**config.mk**
```make
export PLATFORM = asap7
export DESIGN_NAME = vector_sum_reduce
export DESIGN_NICKNAME = d
export VERILOG_FILES = /design/src/rtl/vector_sum_reduce.sv
export SDC_FILE = /design/constraint.sdc
export NUM_CORES = 1
export LEC_CHECK = 0
export ABC_AREA = 1
export BUFFER_PORTS_ARGS = -buffer_cell BUFx2_ASAP7_75t_R
export CAP_MARGIN = 0
export CELL_PAD_IN_SITES_DETAIL_PLACEMENT = 1
export CELL_PAD_IN_SITES_GLOBAL_PLACEMENT = 1
export CORE_ASPECT_RATIO = 1.75
export CORE_MARGIN = 2.5
export CORE_UTILIZATION = 30
export CORNER = TC
export DETAILED_ROUTE_END_ITERATION = 6
export GPL_TIMING_DRIVEN = 1
export PLACE_DENSITY = 0.56
export SETUP_SLACK_MARGIN = 2.0
export SLEW_MARGIN = 0
export SYNTH_ARGS = -nofsm -noshare
export SYNTH_HDL_FRONTEND = slang
export SYNTH_SLANG_ARGS = --single-unit
```
**constraint.sdc**
```tcl
# times in ps, capacitances in fF
create_clock -name Clock -period 630 [get_ports Clock]
set_clock_uncertainty 15 [all_clocks]
set_input_delay 94.5 -clock Clock [delete_from_list [all_inputs] [get_ports Clock]]
set_output_delay 94.5 -clock Clock [all_outputs]
set_load 1 [all_outputs]
```
**src/rtl/vector_sum_reduce.sv**
```systemverilog
// Serial dot-product reducer: captures one packed vector of DIM unsigned products and
// adds one element per cycle into an overflow-free sum, with valid/ready on both sides.
module vector_sum_reduce #(
  parameter int DIM = 10,
  parameter int W_P = 64
) (
  input  logic                                  Clock,
  input  logic                                  Reset,
  input  logic [DIM*W_P-1:0]                    in_vec,
  input  logic                                  in_valid,
  output logic                                  in_ready,
  output logic [W_P+$clog2(DIM)-1:0]            out_sum,
  output logic                                  out_valid,
  input  logic                                  out_ready
);

  localparam int W_OUT = W_P + $clog2(DIM);
  localparam int IDX_W = (DIM > 1) ? $clog2(DIM) : 1;
  localparam logic [IDX_W-1:0] IDX_LAST = IDX_W'(DIM - 1);

  typedef enum logic [1:0] {IDLE, ACCUM, DONE} state_t;

  state_t             state, state_nxt;
  logic [DIM*W_P-1:0] vec_buf;
  logic [W_OUT-1:0]   acc;
  logic [IDX_W-1:0]   idx;
  logic [W_P-1:0]     elem;
  logic [W_OUT-1:0]   acc_nxt;
  logic               accept;
  logic               last;

  function automatic logic [W_OUT-1:0] zext(input logic [W_P-1:0] e);
    return W_OUT'(e);
  endfunction

  assign in_ready = (state == IDLE) && !Reset;
  assign accept   = in_valid && in_ready;
  assign last     = (idx == IDX_LAST);
  assign elem     = vec_buf[W_P*idx +: W_P];
  assign acc_nxt  = acc + zext(elem);

  always_ff @(posedge Clock) begin
    if (Reset) state <= IDLE;
    else       state <= state_nxt;
  end

  always_comb begin
    state_nxt = state;
    case (state)
      IDLE:    if (accept) state_nxt = ACCUM;
      ACCUM:   if (last) state_nxt = DONE;
      DONE:    if (out_ready) state_nxt = IDLE;
      default: state_nxt = IDLE;
    endcase
  end

  // Datapath: capture into vec_buf so upstream may change in_vec after the handshake
  always_ff @(posedge Clock) begin
    if (Reset) begin
      acc       <= '0;
      idx       <= '0;
      out_valid <= 1'b0;
      out_sum   <= '0;
    end else begin
      case (state)
        IDLE: begin
          if (accept) begin
            vec_buf <= in_vec;
            acc     <= '0;
            idx     <= '0;
          end
        end
        ACCUM: begin
          acc <= acc_nxt;
          idx <= idx + 1'b1;
          if (last) begin
            out_sum   <= acc_nxt;
            out_valid <= 1'b1;
          end
        end
        DONE: begin
          if (out_ready) out_valid <= 1'b0;
        end
        default: ;
      endcase
    end
  end

endmodule
```
======== After elaboration in Yosys (flattened, before gate mapping) ========
Index checks and enable logic that the tools add are counted.
operators by class
  bitwise operators ....................... 1
  reduce and logical (&&, ||, !) cells .... 11
  order comparisons ....................... 0
  multiply operators ...................... 0
  muxes and demuxes ....................... 11
  add/subtract/negate cells ............... 2
  shift operators ......................... 1
  equal/unequal tests ..................... 6
  div/mod/pow operators ................... 0
operator list
  cell                                                 count
  variable part select 640 x 11 -> 64 bit              1
  one-hot mux 68 bit (2 select lines)                  1
  adder 68 x 64 -> 68 bit                              1
  two-way mux 68 bit                                   1
  AND reduction 3 bit                                  3
  one-hot mux 4 bit (2 select lines)                   1
  two-way mux 2 bit                                    3
  != test 2 bit, second input constant                 3
  one-hot mux 2 bit (3 select lines)                   1
  adder 4 x 1 -> 4 bit, second input constant          1
  equality test 4 bit, second input constant           1
  two-way mux 4 bit                                    1
  AND reduction 2 bit                                  2
  nonzero test 2 bit                                   2
  equality test 2 x 1 -> 1 bit, second input constant  1
  equality test 2 bit, second input constant           1
  logical AND 1 bit                                    2
  logical NOT 2 bit                                    1
  two-way mux 1 bit                                    2
  one-hot mux 1 bit (2 select lines)                   1
  logical NOT 1 bit                                    1
  NOT 1 bit                                            1
storage, ports and cells
  output and inout bits ................... 70
  bits of input ports ..................... 644
  word-level logic and storage cells ...... 38
  bits in read-only memories .............. 0
  bits in latches ......................... 0
  register bits ........................... 783
  memories ................................ 0
  memory bits (writable) .................. 0

======== Logic depth before layout (Yosys ltp) ========
Gate-level depths: netlist (run 1).
  depth after elaboration ................. 5
  depth in mapped cells ................... 22
  mapped depth without buffers ............ 20

======== Least setup slack after synthesis (run 1) ========
Ideal clock, no wire load.
  path type ............................... register to register
  start ................................... reg idx[0]
  end ..................................... reg out_sum[40]
  clock period less this slack ............ 544.8 ps
  path buffers ............................ 3
  data required time ...................... 593.5 ps
  arrival ................................. 508.3 ps
  cell stages (with the launch flop) ...... 21
  slack ................................... 85.2 ps
  setup time .............................. 21.5 ps
  path through ............................ DFFHQNx1 INVx3 BUFx6f BUFx6f BUFx4f NOR2x1 OAI21x1 AND3x1 OAI21x1 NAND2x2 FAx1 INVx1 NOR3x1 NOR2x1 OAI21x1 AOI21x1 OAI21x1 AO21x1 XOR2x2 NAND2x1 AOI21x1
on the way
  cells in the longest elaborated chain, start to end .. 2
  elaborated cells on any way between the ends .. 4
  those cells by class .................... 1 x add/sub; 1 x eq/ne; 1 x shift; 1 x reduce/logical
RTL lines
  what                                                                                   RTL line  text
  start, declared                                                                        26        logic [IDX_W-1:0] idx;
  start signal, assigned                                                                 75        idx <= idx + 1'b1;
  variable part select 640 x 11 -> 64 bit / equality test 4 bit (equally long branches)  39, 38
  adder 68 x 64 -> 68 bit / AND reduction 2 bit (equally long branches)                  --
  end signal, assigned                                                                   77        out_sum <= acc_nxt;
  end, declared                                                                          12        output logic [W_P+$clog2(DIM)-1:0] out_sum,
Parallel ways exist; a longest one is shown, timed or not.
A chain may end at the register's enable or synchronous reset.

======== Worst setup path in the final report (run 1) ========
  start ................................... reg idx[0]
  end ..................................... reg out_sum[47]
Same word-level chain as after synthesis.

==> reports/qor.yml, run 1 <==
num_antenna_cells: 0
cap_violations: 0
die_area_um2: 2640
clockPowerShare_pct: 29.3
synth_nets: 6075
numClockSinks: 783
worstPathArrival_ps: 693
power_frac_seq_pct: 40.4
synth.avg_cell_area_um2: 0.118
ys.flop_type: "DFFHQNx1"
fin_ws_ps: -7.21
die_w_um: 39.9
coreArea_um2: 2120
grt_use_m2_pct: 23.4
tightest_slew_ps: 364
dpl.hpwl_um: 21400
final_core_util_pct: 36.8
grt_max_degree: 114
slew_headroom_pct: -13.8
layout.nets: 7300
leakage_uw: 0.706
required_ps: 686
start_util_pct: 30.3
die_y_um: 66.2
grt.overflow.total: 0
drt-total-wl_um: 26900
mostFrequentLayoutCells: "1271 x BUFx2, 900 x AO21x1, 779 x DFFHQNx1"
startpoint_type: "flop"
rsz0062_at_grt: "true"
vias: 52900
routed_via_density: 7.30
busiest_layer: "M3"
power.share.switching_pct: 31.6
drc: 0
grt_util_m3_pct: 25.2
cellPowerDensity_nw_per_um2: 6050
ios: 714
initialDrtViolationCount: 863
async_reset_ff_share_pct: 0
cp-end-kind: "flop"
synth.cell_area_um2: 641
fin_hold_ws_ps: 14.8
fp-row-count: 225
use_m4_pct: 4.12
final-setup-viol-count: 25
cts-buffers-inserted: 44
clock_latency_ps: 100
final_common_cell: "BUFx2"
finalHoldViolations: 0
grt_pass1_vias: 48200
synthCells: 5430
grtUsageTotal_pct: 11.7
cts_max_level: 2
internal-power_uw: 3220
clkTransAtPathRegs_ps: 20
drive_gt1_share_pct: 31.3
cts_tree: "done"
first_pass_iters: 4
yosysWarnings: 1
power.share.combinational_pct: 30.3
slew_violations: 68
area_growth_syn_to_layout_pct: 21.6
grt_first_pass_wirelength_um: 36000
ctsLongestPathBuffers: 3
outcome: "finished, violations left"
violations: "max-slew violations, negative setup slack"
io_buffers: 713
gp_congestion: 0.618
hold_path_class: "input pin to flop"
cts-root-buf: "BUFx16f"
drtAntennaViolNets: 0
ys_types: 39
fin_crit_ps: 637
ir_drop_mv: 2.63
synth-seq-cells: 783
worstSetupPathType: "flop to flop"
wl_per_cell_um: 3.71
switching_power_uw: 1490
seq_area_frac_synth_pct: 35.6
min_period_over_period_pct: 101
critPathMaxFanout: 36
max_freq_ghz: 1.57
## timing repair
| item | 4_1_cts | 5_1_grt |
|---|---|---|
| cloned | 0 | 4 |
| pin swaps | 5 | 124 |
| setup endpoints to repair | 11 | 81 |
| gates resized for setup | 1 | 102 |
| hold endpoints to repair | 482 | 0 |
| setup buffers | 8 | 114 |
| hold buffers | 554 | 0 |
## final timing paths
kind	startpoint	end	slack [ps]	depth (start not counted)
max reg2reg	idx[0]$_SDFFE_PP0P_	out_sum[47]$_SDFFE_PP0P_	-7	18
min	in_vec[313]	vec_buf[313]$_DFFE_PP_	15	3
min reg2reg	vec_buf[118]$_DFFE_PP_	vec_buf[118]$_DFFE_PP_	50	2
max	idx[0]$_SDFFE_PP0P_	out_sum[47]$_SDFFE_PP0P_	-7	18
## state kept, by name (all words and copies together), names as in the netlist
name	count
acc	68
vec_buf	640
state	2
out_valid	1
out_sum	68
idx	4
## power by group through the flow
stage | sequential, uW | clock (uW) | combinational (uW)
2_1_floorplan | 1940 | 0 | 1020
3_3_place_gp | 1950 | 0 | 1270
3_5_place_dp | 1950 | 0 | 1270
4_1_cts | 1910 | 1390 | 1350
5_1_grt | 1910 | 1440 | 1490
6_report | 1910 | 1380 | 1430
## stage by stage
step / setup TNS [ps] / setup slack, ps / power (uW) / cells / area [um^2]
2_1_floorplan: 0 / 85.2 / 2950 / 5430 / 641
3_3_place_gp: 0 / 13.9 / 3220 / 6491 / 697
3_5_place_dp: 0 / 7.07 / 3230 / 6491 / 697
4_1_cts: 0 / 0.0918 / 4650 / 7131 / 763
5_1_grt: -834 / -19.5 / 4840 / 7250 / 780
6_report: -76.7 / -7.21 / 4720 / 7250 / 780
## metal layers
metal	wire, um	up-vias
M1	-	20000
M2	9630	30000
M3	13600	2439
M4	2360	474
M5	1330	8
M6	0	0
M7	0	-
## cell type report
class	instances	area [um^2]
fill	13100	1340
multi-input combinational	3609	358
sequential	783	228
timing repair buffer	1519	121
inverter	698	30.9
clock buffer	71	22.7
tap	563	16.4
clock inverter	7	1.65
## cells by family (layout without fill, tap and decap cells)
kind of cell    Yosys count  after routing  synth area share, %
compound gates         1796           1796                 28.4
xor+xnor                112            112                 2.81
fa+ha+maj                 1              1               0.0318
buf+inv                1038           2295                 9.10
flops                   783            783                 35.6
simple gates           1700           1700                 24.0
## critical path, stage by stage, from the launching register on
cell,delay (ps)
DFFHQNx3,85
BUFx3,28
BUFx6f,19
BUFx10,28
AO21x1,43
AOI21x1,19
NOR3x1,26
OAI21x1,33
XOR2x2,43
NOR2x1,25
AND2x2,33
AND2x2,24
OAI21x1,15
AOI21x1,30
OAI21x1,27
BUFx3,28
AOI21x1,17
NOR2x1,17
AOI21x1,13
## Yosys cell counts, types with 4 or more instances
cell type  number  area share (%)
AOI21x1       364             6.6
OR2x2           4           0.055
XNOR2x1         4            0.11
AO21x1        906              12
OA21x2        122             1.9
NAND2x2         5            0.11
AOI211x1       18            0.49
BUFx4f         10            0.18
BUFx6f         16            0.36
NAND2x1       428             5.8
BUFx3          35            0.48
DFFHQNx1      783              36
NOR3x1         52             1.3
NOR2x1        636             8.7
OR3x1          22            0.30
INVx1         692             4.7
AND2x2        168             2.3
BUFx5           4           0.073
OAI21x1       378             6.9
BUFx2         270             3.1
NAND3x1         9            0.23
NOR2x2          5            0.11
AND3x1        368             5.0
XOR2x2        104             2.6
Note: power is estimated with default switching activity, not from simulation.
==> inputs of run 2 (changes only) <==
- PLACE_DENSITY: 0.56 -> 0.69
==> reports/qor.yml, run 2 (synthesized netlist as in run 1, its figures left out) <==
cts_tree: "done"
routed_via_density: 7.44  # +2.0%
leakage_uw: 0.701  # -0.76%
r2r_start: "idx[0]$_SDFFE_PP0P_"
reg.largest.list: "vec_buf x640, acc x68, out_sum x68"
fp-row-count: 225  # unchanged
fin_crit_ps: 623  # -14.0 ps
grtUsageTotal_pct: 11.5  # -0.17 points
grt_first_pass_wirelength_um: 35700  # -0.88%
fin_hold_ws_ps: 14.7  # -0.118 ps
layout.nets: 7160  # -1.9%
min_to: "vec_buf[222]$_DFFE_PP_"
cellPowerDensity_nw_per_um2: 6070  # +0.29%
rrSetupSlack_ps: 7  # +14 ps
worstPathArrival_ps: 681  # -12 ps
max_freq_ghz: 1.60  # +2.2%
num_antenna_cells: 0  # unchanged
ios: 714  # unchanged
cts-buffers-inserted: 43  # -2.3%
cts_max_level: 2  # unchanged
min_period_over_period_pct: 98.9  # -2.2 points
mostFrequentLayoutCells: "1129 x BUFx2, 898 x AO21x1, 779 x DFFHQNx1"
drc: 0  # unchanged
drive_gt1_share_pct: 29.8  # -1.4 points
critPathMaxFanout: 24  # -33%
reg2reg_to: "acc[54]$_SDFFE_PP0P_"
grt_max_degree: 147  # +29%
drtAntennaViolNets: 0  # unchanged
placed_cell_area_um2: 698  # about the same
hold_path_class: "input pin to flop"
largest-register: "vec_buf"
required_ps: 688  # +2 ps
r2r_cells: 21  # +3
final-setup-viol-count: 0  # -100%
die_area_um2: 2640  # unchanged
n_fill_cell: 12900  # -1.5%
grt_util_m3_pct: 24.7  # -0.46 points
grt_use_m2_pct: 22.4  # -0.99 points
pre_cts_ws_ps: -0.547  # -7.62 ps
die_y_um: 66.2  # unchanged
tightest_slew_ps: 305  # -59.3 ps
slew_headroom_pct: 4.75  # +19 points
clock_latency_ps: 100  # about the same
numClockSinks: 783  # unchanged
drt-total-wl_um: 26700  # -0.91%
final_core_util_pct: 36.4  # -0.43 points
outcome: "complete, no violations"
ir_drop_mv: 2.83  # +7.4%
cts-root-buf: "BUFx16f"
final_common_cell: "BUFx2"
dpl.hpwl_um: 21000  # -1.7%
slew_violations: 0  # -100%
rsz0062_at_grt: "true"
wl_per_cell_um: 3.75  # +1.0%
vias: 52900  # +0.032%
start_util_pct: 30.3  # unchanged
gp_congestion: 0.625  # +1.0%
finalHoldViolations: 0  # unchanged
clkTransAtPathRegs_ps: 24  # +3 ps
min_path_cells: 3  # unchanged
cap_violations: 0  # unchanged
use_m4_pct: 4.54  # +0.42 points
largest_reg_flops: 640  # unchanged
hold_start: "in_vec[222]"
ctsLongestPathBuffers: 3  # unchanged
tns_ps: 0  # +76.7 ps
first_pass_iters: 5  # +1
fin_ws_ps: 6.81  # +14.0 ps
stdcell_area_um2: 770  # -1.2%
coreArea_um2: 2120  # unchanged
grt.overflow.total: 0  # unchanged
busiest_layer: "M3"
worstSetupPathType: "flop to flop"
initialDrtViolationCount: 789  # -8.6%
die_w_um: 39.9  # unchanged
io_buffers: 713  # unchanged
area_growth_syn_to_layout_pct: 20.1
cp-end-kind: "flop"
grt_pass1_vias: 48400  # +0.44%
startpoint_type: "flop"
==> run 2: cell count changes in the layout (fill, tap and decap cells not counted), moves of 4 or more <==
cell	before	now
INVx2	8	12
BUFx6f	43	39
BUFx4f	16	8
NAND2x2	42	36
INVx1	684	680
BUFx10	18	11
NAND2x1	391	397
BUFx2	1271	1129
BUFx12f	5	17
==> run 2: repair_timing <==
item                       CTS  global route
pin swaps                   29           121
hold buffers               410             0
gates resized for setup     21            95
hold endpoints to repair   383             0
cloned                       3             6
setup buffers               16            95
setup endpoints to repair   54            81
==> run 2: critical path, stage by stage (launching register included) <==
cell and delay (ps):
DFFHQNx3 78, BUFx12f 28, INVx11 11, NOR2x2 16, BUFx6f 28, NAND2x1 38, NAND2x1 15, OAI21x1 22
OAI21x1 18, XOR2x2 50, NAND2x2 20, INVx1 16, AOI21x1 19, OAI21x1 24, OAI21x1 20, AOI21x1 30
BUFx3 31, BUFx3 20, NAND3x1 10, AOI21x1 23, OAI21x1 14, AOI21x1 16
==> run 2: power breakdown <==
| part | switching (uW) | internal (uW) | total, uW |
|---|---|---|---|
| logic | 805 | 618 | 1420 |
| clock network | 599 | 748 | 1350 |
| registers | 119 | 1780 | 1900 |
==> run 2: metal layers <==
metal / vias to the layer above / wire [um]
M1: 19700 / -
M2: 29800 / 8920
M3: 2918 / 13400
M4: 494 / 2850
M5: 8 / 1480
M6: 2 / 1
M7: - / 1
==> run 2: final cells by class <==
| class | instances | area, um^2 | share of cell area, % |
|---|---|---|---|
| repair buffers | 1380 | 112 | 14.6 |
| clock buffers | 59 | 20.4 | 2.65 |
| clock inverters | 19 | 3.76 | 0.488 |
| well taps | 563 | 16.4 | 2.13 |
| inverters | 698 | 31.0 | 4.03 |
| multi-input cells | 3609 | 358 | 46.5 |
| flip-flops and latches | 783 | 228 | 29.7 |
==> run 2: worst max-delay path by stage <==
stage                              from                  endpoint  slack, ps  cells after the start
floorplan           idx[0]$_SDFFE_PP0P_  out_sum[40]$_SDFFE_PP0P_         85                     20
global placement    idx[0]$_SDFFE_PP0P_      acc[40]$_SDFFE_PP0P_          5                     17
detailed placement  idx[0]$_SDFFE_PP0P_      acc[40]$_SDFFE_PP0P_       -0.5                     17
CTS                 idx[0]$_SDFFE_PP0P_  out_sum[38]$_SDFFE_PP0P_       -0.9                     21
global route        idx[0]$_SDFFE_PP0P_  out_sum[38]$_SDFFE_PP0P_         -9                     22
finish              idx[0]$_SDFFE_PP0P_      acc[54]$_SDFFE_PP0P_          7                     21
==> run 2: metrics by stage <==
stage          power (uW)  cells
2_1_floorplan        2950   5430
3_3_place_gp         3230   6501
3_5_place_dp         3240   6501
4_1_cts              4620   7008
5_1_grt              4790   7111
6_report             4670   7111
==> inputs of run 3 (changes only) <==
- CORE_MARGIN: 2.5 -> 1
- clock period: 630 -> 721 ps (I/O delays scaled with it)
==> reports/qor.yml, run 3 (synthesized netlist as in run 1, its figures left out) <==
max_freq_ghz: 1.42  # -12%
initialDrtViolationCount: 920  # +17%
cp-end-kind: "flop"
worst-path-buf-inv: 7  # +1
critical_path.top_delay_family: "buffers and inverters"
drtAntennaViolNets: 0  # unchanged
tightest_slew_ps: 283  # -21.4 ps
hold_path_class: "input pin to flop"
ctsLongestPathBuffers: 3  # unchanged
dpl.hpwl_um: 19900  # -5.4%
reg.largest.list: "vec_buf x640, acc x68, out_sum x68"
ir_drop_mv: 2.55  # -9.9%
grt_max_degree: 104  # -29%
path_cells: "BUFx10 -> BUFx12f -> BUFx3 -> NOR2x1 -> AO21x1 -> NAND2x1 -> OAI21x1 -> XOR2x2 -> INVx1 -> NAND2x1 -> NOR2x1 -> AND2x2 -> INVx1 -> NOR2x1 -> INVx1 -> OAI21x1 -> INVx1 -> AND2x2 -> NAND3x1 -> AOI21x1"
area_growth_syn_to_layout_pct: 12.6
worstPathArrival_ps: 762  # +81 ps
hold_start: "in_vec[64]"
routed_via_density: 7.56  # +1.6%
slowest_stage: "DFFHQNx3"
slew_headroom_pct: 11.4  # +6.7 points
grt_pass1_vias: 45900  # -5.1%
min_period_over_period_pct: 97.7  # -1.2 points
largest_reg_flops: 640  # unchanged
cts_tree: "done"
cts-buffers-inserted: 42  # -2.3%
die_w_um: 36.9  # -7.5%
drive_gt1_share_pct: 22.9  # -6.9 points
r2r_start: "idx[0]$_SDFFE_PP0P_"
first_pass_iters: 4  # -1
cts_max_level: 2  # unchanged
outcome: "complete, no violations"
power.share.switching_pct: 32.0  # -0.64 points
numClockSinks: 783  # unchanged
final-instance-count-excl-fill: 6610  # -7.0%
worstSetupPathType: "flop to flop"
switching_power_uw: 1260  # -17%
tns_ps: 0  # unchanged
cts-root-buf: "BUFx16f"
cellPowerDensity_nw_per_um2: 5470  # -9.9%
gp_congestion: 0.630  # +0.82%
io_buffers: 713  # unchanged
num_antenna_cells: 0  # unchanged
layout.nets: 6659  # -7.0%
ios: 714  # unchanged
crit_path_max_incr_delay_ps: 82  # +4 ps
path_common_cell: "INVx1"
drt-total-wl_um: 24600  # -8.0%
startpoint: "idx[0]$_SDFFE_PP0P_"
drc: 0  # unchanged
required_ps: 779  # +90 ps
internal-power_uw: 2690  # -15%
leakage_uw: 0.632  # -9.8%
grtUsageTotal_pct: 12.3  # +0.78 points
coreArea_um2: 2130  # +0.44%
power.share.combinational_pct: 28.2  # -2.2 points
clkTransAtPathRegs_ps: 23  # about the same
start_util_pct: 30.1  # -0.13 points
cap_violations: 0  # unchanged
finalHoldViolations: 0  # unchanged
rsz0062_at_grt: "false"
grt_first_pass_wirelength_um: 33200  # -6.8%
fp-row-count: 226  # +0.44%
final-setup-viol-count: 0  # unchanged
fin_crit_ps: 705  # +81.5 ps
mostFrequentLayoutCells: "906 x AO21x1, 800 x BUFx2, 779 x DFFHQNx1"
critPathMaxFanout: 53  # +120%
slew_violations: 0  # unchanged
die_area_um2: 2330  # -12%
power_frac_seq_pct: 42.2  # +1.5 points
clock_latency_ps: 97  # -3 ps
grt.overflow.total: 0  # unchanged
clockPowerShare_pct: 29.6  # +0.8 points
die_y_um: 63.2  # -4.5%
pre_cts_ws_ps: 48.2  # +48.8 ps
wl_per_cell_um: 3.71  # -1.0%
largest-register: "vec_buf"
fin_ws_ps: 16.3  # +9.48 ps
startpoint_type: "flop"
vias: 50000  # -5.6%
place_inst: 6445  # -0.86%
final_common_cell: "AO21x1"
## run 3: area by class of cell
cell class	count	area, um^2
flip-flops and latches	783	228
fillers	12500	1410
clock inverters	14	2.73
multi-input cells	3609	355
clock buffers	60	20.9
well taps	566	16.5
repair buffers	880	68.3
inverters	698	30.8
## run 3: worst register-to-register path, stage by stage (launching register included)
cell and delay, ps:
DFFHQNx3 82, BUFx10 39, BUFx12f 132, BUFx3 30, NOR2x1 8, AO21x1 33
NAND2x1 33, OAI21x1 38, XOR2x2 54, INVx1 19, NAND2x1 21, NOR2x1 22
AND2x2 30, INVx1 13, NOR2x1 10, INVx1 13, OAI21x1 18, INVx1 21
AND2x2 26, NAND3x1 12, AOI21x1 16
## run 3: what timing repair did
item                                    CTS  global route
hold buffers                             84             0
resized for setup                         0             4
hold endpoints to repair                 84             0
setup buffers                             0             7
endpoints found under the setup margin    0            21
## run 3: metal layers
metal	track usage [%]	wire [um]	vias to the layer above
M1	-	-	18700
M2	26.1	8760	28200
M3	27.0	12600	2683
M4	3.43	2310	363
M5	2.89	893	2
M6	0	0	2
M7	0	16	-
## run 3: stage by stage
stage               util, %  area [um^2]  total power (uW)  hold WS (ps)
detailed placement     32.5          692              2810          50.0
CTS                    33.9          721              3960        0.0281
global route           33.9          722              4050          6.15
floorplan                 -          641              2580          48.4
finish                 33.9          722              3950          17.0
global placement       32.5          692              2810          49.8
## run 3: worst paths after layout
| kind | to | slack, ps | cells after the start |
|---|---|---|---|
| hold / removal | vec_buf[64]$_DFFE_PP_ | 17 | 2 |
| setup reg to reg | acc[65]$_SDFFE_PP0P_ | 16 | 20 |
| hold reg to reg | vec_buf[378]$_DFFE_PP_ | 50 | 2 |
| setup / recovery | acc[65]$_SDFFE_PP0P_ | 16 | 20 |
## run 3: power groups by stage
stage               logic (uW)  registers (uW)  clock network, uW
floorplan                  888            1690                  0
global placement          1100            1710                  0
detailed placement        1100            1710                  0
CTS                       1120            1670               1170
global route              1170            1670               1210
finish                    1110            1670               1170
